$ cat src/rtl/ps2_pkg.sv
// ----------------------------------------------------------------------------
// ps2_pkg
//   Shared constants and types for the debug-UART output path.
//   - ARB_* : state encodings of the uart_tx_arbiter sequencer
//   - DEF_* : default timeouts for uart_tx_arbiter
//   - UART_CLKS_PER_BIT : divider of the uart_tx serializer (115200 baud)
// ----------------------------------------------------------------------------
package ps2_pkg;

    // Sequencer state encodings.
    localparam int ARB_IDLE      = 0;
    localparam int ARB_LOAD      = 1;
    localparam int ARB_START     = 2;
    localparam int ARB_WAIT_BUSY = 3;
    localparam int ARB_WAIT_DONE = 4;

    // Default timeouts (in clk cycles).
    localparam int DEF_GAP_TIMEOUT  = 1023;
    localparam int DEF_BUSY_TIMEOUT = 4;

    // Bit period of the shared uart_tx serializer.
    localparam int UART_CLKS_PER_BIT = 217;

    // Legal requester count range.
    localparam int MIN_REQ = 2;
    localparam int MAX_REQ = 8;

    typedef enum logic [2:0] {
        ST_IDLE      = 3'(ARB_IDLE),
        ST_LOAD      = 3'(ARB_LOAD),
        ST_START     = 3'(ARB_START),
        ST_WAIT_BUSY = 3'(ARB_WAIT_BUSY),
        ST_WAIT_DONE = 3'(ARB_WAIT_DONE)
    } arb_state_e;

endpackage : ps2_pkg

$ cat src/rtl/uart_tx_arbiter_rr.sv
// ----------------------------------------------------------------------------
// rr_arbiter
//   Round-robin picker. The pointer is kept one-hot and marks the requester
//   with the highest priority. The pick is purely combinational; the pointer
//   moves to the position just after the winner when advance_i is strobed.
//
// Ports
//   clk        in   clock
//   rst        in   synchronous active-high reset (requester 0 first)
//   req_i      in   request vector
//   advance_i  in   one-cycle strobe: move pointer past winner_i
//   winner_i   in   one-hot owner of the frame that just ended/aborted
//   pick_o     out  one-hot pick (zero when req_i is zero)
// ----------------------------------------------------------------------------
module rr_arbiter
    import ps2_pkg::*;
#(
    parameter int NUM_REQ = 3
) (
    input  logic               clk,
    input  logic               rst,
    input  logic [NUM_REQ-1:0] req_i,
    input  logic               advance_i,
    input  logic [NUM_REQ-1:0] winner_i,
    output logic [NUM_REQ-1:0] pick_o
);

    logic [NUM_REQ-1:0] ptr_q;
    logic [NUM_REQ-1:0] ptr_d;
    logic [NUM_REQ-1:0] winner_rot;
    logic [NUM_REQ-1:0] thermo;
    logic [NUM_REQ-1:0] masked;
    logic [NUM_REQ-1:0] pool;

    // Rotate the winner left by one so its successor becomes top priority.
    for (genvar gi = 0; gi < NUM_REQ; gi++) begin : g_rot
        assign winner_rot[(gi + 1) % NUM_REQ] = winner_i[gi];
    end

    always_comb begin
        // Bits at or above the pointer position form the first search window;
        // if nothing is pending there the search wraps to the full vector.
        thermo = ~(ptr_q - NUM_REQ'(1));
        masked = req_i & thermo;
        pool   = (|masked) ? masked : req_i;
        // Isolate the lowest set bit of the chosen window.
        pick_o = pool & (~pool + NUM_REQ'(1));
    end

    always_comb begin
        ptr_d = ptr_q;
        if (advance_i && (|winner_i)) begin
            ptr_d = winner_rot;
        end
    end

    always_ff @(posedge clk) begin
        if (rst) begin
            ptr_q <= NUM_REQ'(1);
        end else begin
            ptr_q <= ptr_d;
        end
    end

endmodule : rr_arbiter

$ cat src/rtl/uart_tx_arbiter.sv
// ----------------------------------------------------------------------------
// uart_tx_arbiter
//   Shares one uart_tx serializer between NUM_REQ byte-stream requesters.
//   A requester wins at a frame boundary (round-robin) and keeps the grant
//   until its last byte has been shifted out, so frames never interleave.
//   Each byte is handed to uart_tx with a one-cycle tx_start, then the
//   sequencer waits for tx_busy to rise and fall before loading the next one.
//   Frames whose next byte never shows up are abandoned after GAP_TIMEOUT.
//
// Ports
//   clk          in   system clock
//   rst          in   synchronous active-high reset
//   req_valid    in   [NUM_REQ]   per-requester byte valid
//   req_data     in   [8*NUM_REQ] requester i on bits [8i+7:8i]
//   req_last     in   [NUM_REQ]   byte is the final byte of its frame
//   req_ready    out  [NUM_REQ]   byte accepted this cycle (one-hot or zero)
//   grant        out  [NUM_REQ]   one-hot frame owner, zero when idle
//   tx_start     out  one-cycle start pulse to uart_tx
//   tx_data      out  [8] byte to uart_tx, held from START to WAIT_DONE
//   tx_busy      in   uart_tx busy flag
//   active       out  sequencer not idle
//   frame_abort  out  one-cycle pulse when a stalled frame is abandoned
// ----------------------------------------------------------------------------
module uart_tx_arbiter
    import ps2_pkg::*;
#(
    parameter int NUM_REQ      = 3,
    parameter int GAP_TIMEOUT  = DEF_GAP_TIMEOUT,
    parameter int BUSY_TIMEOUT = DEF_BUSY_TIMEOUT
) (
    input  logic                 clk,
    input  logic                 rst,
    input  logic [NUM_REQ-1:0]   req_valid,
    input  logic [8*NUM_REQ-1:0] req_data,
    input  logic [NUM_REQ-1:0]   req_last,
    output logic [NUM_REQ-1:0]   req_ready,
    output logic [NUM_REQ-1:0]   grant,
    output logic                 tx_start,
    output logic [7:0]           tx_data,
    input  logic                 tx_busy,
    output logic                 active,
    output logic                 frame_abort
);

    localparam int GAP_W  = $clog2(GAP_TIMEOUT + 1);
    localparam int BUSY_W = $clog2(BUSY_TIMEOUT + 1);

    // The counters abort/exit on the cycle in which they would reach the
    // timeout value, so the limit compare is against timeout-1.
    localparam logic [GAP_W-1:0]  GAP_LAST  = GAP_W'(GAP_TIMEOUT - 1);
    localparam logic [GAP_W-1:0]  GAP_MAX   = GAP_W'(GAP_TIMEOUT);
    localparam logic [BUSY_W-1:0] BUSY_LAST = BUSY_W'(BUSY_TIMEOUT - 1);
    localparam logic [BUSY_W-1:0] BUSY_MAX  = BUSY_W'(BUSY_TIMEOUT);

    // ------------------------------------------------------------------
    // State
    // ------------------------------------------------------------------
    arb_state_e         state_q,   state_d;
    logic [NUM_REQ-1:0] grant_q,   grant_d;
    logic [7:0]         tx_data_q, tx_data_d;
    logic               last_q,    last_d;
    logic [GAP_W-1:0]   gap_q,     gap_d;
    logic [BUSY_W-1:0]  busy_q,    busy_d;

    logic               advance;
    logic               byte_done;
    logic [NUM_REQ-1:0] pick;

    // ------------------------------------------------------------------
    // Granted-requester byte select (AND-OR mux on the one-hot grant)
    // ------------------------------------------------------------------
    logic [7:0] data_masked [NUM_REQ];
    logic [7:0] sel_data;
    logic       sel_valid;
    logic       sel_last;

    for (genvar gi = 0; gi < NUM_REQ; gi++) begin : g_sel
        assign data_masked[gi] = req_data[8*gi +: 8] & {8{grant_q[gi]}};
    end

    always_comb begin
        sel_data = '0;
        for (int i = 0; i < NUM_REQ; i++) begin
            sel_data = sel_data | data_masked[i];
        end
    end

    assign sel_valid = |(grant_q & req_valid);
    assign sel_last  = |(grant_q & req_last);

    // ------------------------------------------------------------------
    // Round-robin picker; only consulted in IDLE, so non-granted
    // requesters are ignored for the whole frame.
    // ------------------------------------------------------------------
    rr_arbiter #(
        .NUM_REQ (NUM_REQ)
    ) u_rr (
        .clk       (clk),
        .rst       (rst),
        .req_i     (req_valid),
        .advance_i (advance),
        .winner_i  (grant_q),
        .pick_o    (pick)
    );

    // ------------------------------------------------------------------
    // Next-state / output logic
    // ------------------------------------------------------------------
    always_comb begin
        state_d     = state_q;
        grant_d     = grant_q;
        tx_data_d   = tx_data_q;
        last_d      = last_q;
        gap_d       = gap_q;
        busy_d      = busy_q;
        req_ready   = '0;
        frame_abort = 1'b0;
        advance     = 1'b0;
        byte_done   = 1'b0;

        unique case (state_q)
            ST_IDLE: begin
                if (|req_valid) begin
                    grant_d = pick;
                    gap_d   = '0;
                    state_d = ST_LOAD;
                end
            end

            ST_LOAD: begin
                req_ready = grant_q & req_valid;
                if (sel_valid) begin
                    tx_data_d = sel_data;
                    last_d    = sel_last;
                    gap_d     = '0;
                    state_d   = ST_START;
                end else if (gap_q >= GAP_LAST) begin
                    // Requester went quiet mid-frame: drop it and move the
                    // pointer past it so it cannot immediately win again.
                    frame_abort = 1'b1;
                    grant_d     = '0;
                    advance     = 1'b1;
                    gap_d       = '0;
                    state_d     = ST_IDLE;
                end else if (gap_q != GAP_MAX) begin
                    gap_d = gap_q + GAP_W'(1);
                end
            end

            ST_START: begin
                busy_d  = '0;
                state_d = ST_WAIT_BUSY;
            end

            ST_WAIT_BUSY: begin
                if (tx_busy) begin
                    busy_d  = '0;
                    state_d = ST_WAIT_DONE;
                end else if (busy_q >= BUSY_LAST) begin
                    // Busy never seen: assume the serializer already finished.
                    busy_d    = '0;
                    byte_done = 1'b1;
                end else if (busy_q != BUSY_MAX) begin
                    busy_d = busy_q + BUSY_W'(1);
                end
            end

            ST_WAIT_DONE: begin
                if (!tx_busy) begin
                    byte_done = 1'b1;
                end
            end

            default: begin
                state_d = ST_IDLE;
                grant_d = '0;
            end
        endcase

        // Common exit once a byte has left the serializer.
        if (byte_done) begin
            if (last_q) begin
                grant_d = '0;
                advance = 1'b1;
                state_d = ST_IDLE;
            end else begin
                gap_d   = '0;
                state_d = ST_LOAD;
            end
        end
    end

    // ------------------------------------------------------------------
    // Registers
    // ------------------------------------------------------------------
    always_ff @(posedge clk) begin
        if (rst) begin
            state_q   <= ST_IDLE;
            grant_q   <= '0;
            tx_data_q <= '0;
            last_q    <= 1'b0;
            gap_q     <= '0;
            busy_q    <= '0;
        end else begin
            state_q   <= state_d;
            grant_q   <= grant_d;
            tx_data_q <= tx_data_d;
            last_q    <= last_d;
            gap_q     <= gap_d;
            busy_q    <= busy_d;
        end
    end

    // ------------------------------------------------------------------
    // Outputs
    // ------------------------------------------------------------------
    assign grant    = grant_q;
    assign tx_data  = tx_data_q;
    assign tx_start = (state_q == ST_START);
    assign active   = (state_q != ST_IDLE);

endmodule : uart_tx_arbiter

$ cat config.mk
export PLATFORM = asap7
export DESIGN_NAME = uart_tx_arbiter
export DESIGN_NICKNAME = d
export VERILOG_FILES = /design/src/rtl/ps2_pkg.sv /design/src/rtl/uart_tx_arbiter_rr.sv /design/src/rtl/uart_tx_arbiter.sv
export SDC_FILE = /design/constraint.sdc
export NUM_CORES = 1
export LEC_CHECK = 0
export BUFFER_PORTS_ARGS = -buffer_cell BUFx2_ASAP7_75t_R
export CORE_AREA = 1.5 1.5 8.3 10.2
export CORNER = BC
export DETAILED_ROUTE_END_ITERATION = 12
export DIE_AREA = 0 0 9.8 11.7
export PLACE_DENSITY = 0.83
export SYNTH_ARGS = -nofsm -noshare
export SYNTH_HDL_FRONTEND = slang
export SYNTH_HIERARCHICAL = 1
export SYNTH_MINIMUM_KEEP_SIZE = 0
export SYNTH_SLANG_ARGS = --single-unit
$ cat constraint.sdc
# times in ps, capacitances in fF
create_clock -name clk -period 300 [get_ports clk]
set_input_delay 45 -clock clk [delete_from_list [all_inputs] [get_ports clk]]
set_output_delay 45 -clock clk [all_outputs]
set_load 0.5 [all_outputs]
==> results of run 1 <==
-- sequential cells by signal, indices dropped and copies added (netlist names) --
signal and count:
grant 3, u_rr/ptr_q 3, last_q 1, tx_data 8
busy_q 2, state_q 3, gap_q 10
-- final cells by class --
cell class              count  area [um^2]  area share
multi-input cells         155         17.0       0.514
flip-flops and latches     30         8.75       0.264
repair buffers             49         3.57       0.108
well taps                  62         1.81      0.0546
inverters                  26         1.18      0.0357
clock buffers               8        0.787      0.0238
-- critical path: stages, from the launching register on --
cell and delay [ps]:
DFFHQNx1 70, AND2x2 32, AND2x2 32, AND3x1 21, BUFx2 13
-- metrics by stage --
step                power (mW)  hold slack (ps)  setup WS (ps)  std cells  utilization
finish                   0.429             22.6           47.5        330        0.586
global route             0.441             21.3           40.2        330        0.586
CTS                      0.430             22.1           47.0        330        0.586
detailed placement       0.325             41.8           63.7        322        0.572
global placement         0.323             41.0           65.4        322        0.572
floorplan                0.304             39.9            103        222            -
-- final timing paths --
| kind | start | end | depth (start not counted) |
|---|---|---|---|
| hold reg to reg | gap_q[9] | gap_q[9] | 1 |
| setup / recovery | state_q[2] | req_ready[0] | 4 |
| setup reg to reg | grant[0] | gap_q[9] | 5 |
| hold / removal | rst | busy_q[0] | 2 |
-- power by group through the flow --
| stage | Sequential [mW] | Combinational (mW) | Clock [mW] |
|---|---|---|---|
| after floorplan | 0.177 | 0.127 | 0 |
| after global placement | 0.178 | 0.145 | 0 |
| after detailed placement | 0.178 | 0.146 | 0 |
| after CTS | 0.172 | 0.147 | 0.111 |
| after global routing | 0.173 | 0.153 | 0.115 |
| final | 0.172 | 0.147 | 0.110 |
-- per-layer routing --
layer | GRT usage | wire, um | up-vias | part of all wire
M1 | - | - | 921 | -
M2 | 0.121 | 205 | 1187 | 0.34
M3 | 0.135 | 291 | 129 | 0.49
M4 | 0.0195 | 39 | 49 | 0.065
M5 | 0.0386 | 63 | 0 | 0.11
M6 | 0 | 0 | 0 | 0
M7 | 0 | 0 | - | 0
-- kinds of logic after synthesis --
kind of cell	share of synthesized area
compound gates	0.367
simple gates	0.243
buf+inv	0.0768
flops	0.314
-- cells in the final DEF, fill, tap and decap left out, drive strengths merged --
cell type / Yosys / routed
AND2: 10 / 10
AND3: 16 / 16
AND4: 3 / 3
AO21: 22 / 22
AO22: 1 / 1
AO221: 3 / 3
AO222: 10 / 10
AO32: 4 / 4
AOI21: 3 / 3
AOI211: 3 / 3
AOI22: 2 / 2
AOI221: 1 / 1
BUF: 11 / 57
DFFHQN: 30 / 30
INV: 26 / 26
NAND2: 9 / 9
NOR2: 5 / 5
NOR3: 7 / 7
OA21: 12 / 12
OA211: 14 / 14
OAI21: 11 / 11
OR2: 4 / 4
OR3: 9 / 9
OR4: 5 / 5
OR5: 1 / 1
==> flow_metrics.py, run 1 <==
metrics = {
    "synth": {
        "syn_avg_cell_area_um2": 0.126,
        "syn-cell-area_um2": 27.9,
        "ys_seq_area_frac": 0.314,
        "synthTopCellsByArea": "DFFHQNx1 (31%), AO21x1 (6.9%), AO222x2 (6.3%)",
        "yosysWarningCount": 33,
        "async_flop_share": 0,
        "synth_cell_type_count": 31,
        "netlist.area_leader.share": 0.314,
        "syn_nets": 255,
        "synth-seq-cells": 30,
        "synthTopCellsByCount": "DFFHQNx1 (30), INVx1 (23), AO21x1 (22)",
        "synth_cells": 222,
        "synth_ff_type": "DFFHQNx1",
        "synth_most_common_cell": "DFFHQNx1",
        "synth_top_area_cell": "DFFHQNx1",
    },
    "clock_network": {
        "numCtsBuffers": 5,
        "cts_hold_buf": 0,
        "cts_tree": "done",
        "ctsRootBufferMaster": "BUFx2",
        "cts_num_sinks": 30,
        "clk_latency_ps": 37,
        "clockBufferDepth": 2,
        "cts_resized": 0,
        "clk_pin_slew_ps": 22,
        "h-tree-depth": 2,
        "cts_setup_buffers": 0,
    },
    "worst_setup_path": {
        "path_class": "reg2out",
        "reg2reg_slack_ps": 57,
        "cp.required_ps": 255,
        "path_max_fanout": 14,
        "critPathCaptureType": "output pin",
        "cp-start-kind": "register",
        "cp.arrival_ps": 208,
    },
    "power_and_ir_drop": {
        "pwr-share-seq": 0.401,
        "power.leakage_nw": 20.6,
        "p_comb_frac": 0.342,
        "worst_ir_drop_vdd_mv": 3.08,
        "power.share.clock": 0.257,
        "p_sw_uw": 139,
        "p_int_uw": 290,
        "power_per_cell_area_nw_per_um2": 13000,
        "p_sw_frac": 0.324,
    },
    "timing": {
        "setup_viol_count_final": 0,
        "slew_violations": 0,
        "period_needed_ps": 253,
        "rsz0062_at_grt": "false",
        "relSlewSlack": 0.747,
        "fmax_mhz": 3960,
        "tightest_slew_ps": 81.0,
        "tns_ps": 0,
        "hold_viol_final": 0,
        "finalCritPeriodShare": 0.842,
        "fin_skew_ps": 2.93,
    },
    "global_route": {
        "first_global_vias": 2101,
        "grt_overflow": 0,
        "grt_pass1_wl_um": 970,
        "track_usage": 0.0644,
        "grt_max_degree": 17,
    },
    "finish": {
        "diodes": 0,
        "drive_above_1_share": 0.418,
        "area_growth_pct": 18.7,
        "finalInstanceArea_um2": 33.1,
        "n_fill_cell": 302,
        "nets": 300,
    },
    "placement": {
        "dp_hpwl_um": 470,
        "place_congestion": 0.533,
        "placed_area_um2": 32.3,
        "port_buffers": 49,
    },
    "worst_hold_path": {
        "hp-class": "in2reg",
    },
    "floorplanning": {
        "initial_core_util": 0.494,
        "design.core.area_um2": 56.5,
        "io_pins": 50,
        "fp.dieH_um": 11.7,
        "die-area_um2": 115,
        "std_cell_rows": 31,
        "die_w_um": 9.80,
    },
    "detailed_routing": {
        "routed_wl_um": 600,
        "remaining_drc_errors": 0,
        "vias": 2286,
        "first_iter_violations": 54,
        "routedWlPerCell_um": 1.82,
        "ant_nets": 0,
        "drt_pass1_iterations": 4,
        "drt-vias-per-instance": 6.93,
    },
    "outcome": {
        "outcome": "finished clean",
    },
    "run": {
        "cap_violations": 0,
    },
}
Note: power is estimated with default switching activity, not from simulation.
==> run 2, diff against run 1 <==
clock period = 250 ps   (was 300 ps; I/O delays follow)
==> flow_metrics.py, run 2 (synthesized netlist as in run 1, its figures left out) <==
metrics = {
    "global_route": {
        "grt_max_degree": 16,
        "grt_pass1_wl_um": 1020,
        "track_usage": 0.0688,
        "grt_overflow": 0,
        "first_global_vias": 2223,
    },
    "timing": {
        "rsz0062_at_grt": "false",
        "fin_skew_ps": 3.58,
        "slew_violations": 0,
        "finalCritPeriodShare": 0.934,
        "period_needed_ps": 234,
        "hold_viol_final": 0,
        "worst_hold_slack_ps": 16.4,
        "setup_viol_count_final": 0,
        "layout_setup_ws_ps": 16.4,
        "relSlewSlack": 0.736,
        "tns_ps": 0,
        "fmax_mhz": 4280,
        "tightest_slew_ps": 84.6,
    },
    "clock_network": {
        "cts_setup_buffers": 0,
        "ctsRootBufferMaster": "BUFx2",
        "h-tree-depth": 2,
        "cts_num_sinks": 30,
        "clk_latency_ps": 38,
        "numCtsBuffers": 5,
        "cts_tree": "done",
        "clk_pin_slew_ps": 22,
        "cts_resized": 0,
        "clockBufferDepth": 2,
        "cts_hold_buf": 0,
    },
    "worst_setup_path": {
        "path_class": "reg2out",
        "cp-start-kind": "register",
        "critPathMaxStageDelay_ps": 54,
        "cp.required_ps": 213,
        "path_max_fanout": 14,
        "critPathCaptureType": "output pin",
        "cp.arrival_ps": 196,
        "crit_chain": "INVx1 > BUFx3 > AND2x2 > AND3x1 > BUFx2",
        "slowest_stage": "DFFHQNx1",
    },
    "power_and_ir_drop": {
        "worst_ir_drop_vdd_mv": 4.06,
        "power_per_cell_area_nw_per_um2": 15600,
        "power.leakage_nw": 21.2,
        "power.share.clock": 0.254,
        "p_total_uw": 524,
        "pwr-share-seq": 0.394,
        "p_sw_frac": 0.326,
        "p_comb_frac": 0.352,
        "p_sw_uw": 171,
        "p_int_uw": 353,
    },
    "floorplanning": {
        "die_w_um": 9.80,
        "design.core.area_um2": 56.5,
        "io_pins": 50,
        "die-area_um2": 115,
        "fp.dieH_um": 11.7,
        "std_cell_rows": 31,
        "initial_core_util": 0.494,
    },
    "placement": {
        "dp_hpwl_um": 498,
        "dp.cells": 328,
        "place_ws_ps": 34.4,
        "place_congestion": 0.546,
        "placed_area_um2": 32.8,
        "port_buffers": 49,
    },
    "finish": {
        "finalNonFillerCells": 336,
        "layout_commonest_cell": "BUFx2",
        "final_cell_mix": "BUFx2 (55), DFFHQNx1 (30), INVx1 (23)",
        "final_core_util": 0.595,
        "finalInstanceArea_um2": 33.6,
        "largest_reg_flops": 10,
        "area_growth_pct": 20.5,
        "nets": 306,
        "n_fill_cell": 312,
        "regMostFlops": "gap_q",
        "diodes": 0,
        "drive_above_1_share": 0.431,
    },
    "worst_hold_path": {
        "hp-class": "in2reg",
    },
    "detailed_routing": {
        "routed_wl_um": 644,
        "top_layer": "M5",
        "drt-vias-per-instance": 7.23,
        "remaining_drc_errors": 0,
        "first_iter_violations": 48,
        "wl_m4_um": 47,
        "ant_nets": 0,
        "m2_length_um": 215,
        "dr_wl_m3_um": 314,
        "drt_pass1_iterations": 3,
        "vias": 2428,
        "routedWlPerCell_um": 1.92,
    },
    "outcome": {
        "outcome": "finished clean",
    },
    "run": {
        "cap_violations": 0,
    },
}
[run 2: changes by cell type in the layout (fill, tap and decap cells not counted)]
| cell | before | now |
|---|---|---|
| BUFx3 | 0 | 6 |
[run 2: worst max-delay path: cells and delay by family (launching register included)]
family | cells | cell delay (ps)
flops | 1 | 54
simple gates | 2 | 52
buf+inv | 3 | 51
[run 2: final timing paths]
| check | endpoint | cells past startpoint | start | slack, ps |
|---|---|---|---|---|
| setup / recovery | req_ready[2] | 5 | state_q[0] | 16 |
| hold / removal | u_rr/ptr_q[2] | 2 | rst | 16 |
| setup reg to reg | gap_q[9] | 5 | gap_q[5] | 31 |
| hold reg to reg | gap_q[9] | 1 | gap_q[9] | 42 |
[run 2: power groups by stage]
stage | clock (mW) | sequential (mW) | combinational (mW)
after global placement | 0 | 0.214 | 0.182
after floorplan | 0 | 0.213 | 0.152
after detailed placement | 0 | 0.214 | 0.184
final | 0.133 | 0.207 | 0.184
after CTS | 0.133 | 0.206 | 0.184
after global routing | 0.138 | 0.207 | 0.192
[run 2: per-layer routing]
metal	vias to the layer above	global-route usage
M7	-	0
M2	1281	0.139
M5	0	0.0462
M3	165	0.136
M1	933	-
M4	49	0.0160
M6	0	0
[run 2: final cells by class]
cell class              count  area (um^2)  area share
clock buffers               8        0.787      0.0234
well taps                  62         1.81      0.0538
flip-flops and latches     30         8.75       0.260
multi-input cells         155         17.0       0.506
repair buffers             55         4.10       0.122
inverters                  26         1.18      0.0351
==> run 3, diff against run 2 <==
CAP_MARGIN = 25   (was not set)
CORE_AREA = 2 2 8.8 10.7   (was 1.5 1.5 8.3 10.2)
DIE_AREA = 0 0 10.8 12.7   (was 0 0 9.8 11.7)
clock period = 300 ps   (was 250 ps; I/O delays follow)
==> flow_metrics.py, run 3 (synthesized netlist as in run 1, its figures left out) <==
metrics = {
    "clock_network": {
        "h-tree-depth": 2,
        "clk_pin_slew_ps": 22,
        "clockBufferDepth": 2,
        "ctsRootBufferMaster": "BUFx2",
        "cts_tree": "done",
        "clk_latency_ps": 37,
        "cts_resized": 0,
        "cts_hold_buf": 0,
        "cts_setup_buffers": 0,
        "numCtsBuffers": 5,
        "cts_num_sinks": 30,
    },
    "global_route": {
        "track_usage": 0.0569,
        "grt_pass1_wl_um": 1010,
        "grt_overflow": 0,
        "first_global_vias": 2153,
        "grt_max_degree": 17,
    },
    "timing": {
        "finalCritPeriodShare": 0.839,
        "layout_setup_ws_ps": 48.4,
        "slew_violations": 0,
        "tightest_slew_ps": 81.7,
        "period_needed_ps": 252,
        "setup_viol_count_final": 0,
        "rsz0062_at_grt": "false",
        "fmax_mhz": 3970,
        "hold_viol_final": 0,
        "relSlewSlack": 0.745,
        "fin_skew_ps": 3.21,
        "tns_ps": 0,
    },
    "outcome": {
        "outcome": "finished clean",
    },
    "floorplanning": {
        "io_pins": 50,
        "die_w_um": 10.8,
        "initial_core_util": 0.498,
        "die-area_um2": 137,
        "design.core.area_um2": 56.0,
        "std_cell_rows": 31,
        "fp.dieH_um": 12.7,
    },
    "worst_setup_path": {
        "reg2reg_from": "grant[0]",
        "critPathLaunch": "state_q[2]",
        "critPathCaptureType": "output pin",
        "crit_chain": "AND2x2 > AND2x2 > AND3x1 > BUFx2",
        "path_max_fanout": 14,
        "critPathMaxStageDelay_ps": 70,
        "slowest_stage": "DFFHQNx1",
        "path_class": "reg2out",
        "cp.arrival_ps": 207,
        "crit_top_cell": "AND2x2",
        "cp.required_ps": 255,
        "cp-start-kind": "register",
    },
    "detailed_routing": {
        "m2_length_um": 203,
        "wl_m4_um": 57,
        "ant_nets": 0,
        "drt_pass1_iterations": 4,
        "drt-vias-per-instance": 7.13,
        "routed_wl_um": 637,
        "remaining_drc_errors": 0,
        "dr_wl_m3_um": 326,
        "first_iter_violations": 78,
        "routedWlPerCell_um": 1.93,
        "vias": 2352,
    },
    "worst_hold_path": {
        "min-delay-start": "rst",
        "hp-class": "in2reg",
    },
    "power_and_ir_drop": {
        "power_per_cell_area_nw_per_um2": 13000,
        "power.leakage_nw": 20.6,
        "worst_ir_drop_vdd_mv": 2.81,
    },
    "placement": {
        "port_buffers": 49,
        "placed_area_um2": 32.3,
        "dp.cells": 322,
        "place_congestion": 0.523,
        "place_ws_ps": 64.1,
        "dp_hpwl_um": 499,
    },
    "run": {
        "cap_violations": 0,
    },
    "finish": {
        "finalNonFillerCells": 330,
        "diodes": 0,
        "layout_commonest_cell": "BUFx2",
        "regMostFlops": "gap_q",
        "finalInstanceArea_um2": 33.1,
        "area_growth_pct": 18.7,
        "final_cell_mix": "BUFx2 (55), DFFHQNx1 (30), INVx1 (23)",
        "nets": 300,
        "drive_above_1_share": 0.418,
        "largest_reg_flops": 10,
    },
}
-- run 3: report_power, final --
part / internal, mW / switching [mW]
logic: 0.0689 / 0.0783
clock network: 0.0569 / 0.0534
registers: 0.164 / 0.00844
total: 0.290 / 0.140
-- run 3: worst paths after layout --
kind         slack, ps            end  cells past startpoint
max reg2reg         54       gap_q[9]                      5
min reg2reg         42       gap_q[9]                      1
min                 21  u_rr/ptr_q[2]                      2
max                 48   req_ready[2]                      4
-- run 3: worst max-delay path, delay by kind of cell, from the launching register on --
| kind | cells | cell delay, ps |
|---|---|---|
| and+or+nand+nor | 3 | 83 |
| buffers and inverters | 1 | 14 |
| DFF | 1 | 70 |
-- run 3: stage by stage --
stage                util  hold WS (ps)  power [mW]
finish              0.591          21.0       0.430
global route        0.591          20.1       0.443
CTS                 0.591          21.3       0.430
detailed placement  0.576          42.1       0.325
global placement    0.576          41.0       0.324
floorplan               -          39.9       0.304
-- run 3: per-layer routing --
layer,track usage,part of all wire,vias up
M7,0,0,-
M6,0,0,0
M5,0.0274,0.080,0
M4,0.0225,0.089,46
M3,0.119,0.51,142
M2,0.107,0.32,1243
M1,-,-,921
-- run 3: cell type report --
type | instances | area [um^2]
multi-input cells | 155 | 17.0
clock buffers | 8 | 0.787
inverters | 26 | 1.18
flip-flops and latches | 30 | 8.75
well taps | 62 | 1.81
repair buffers | 49 | 3.57
fillers | 302 | 22.9
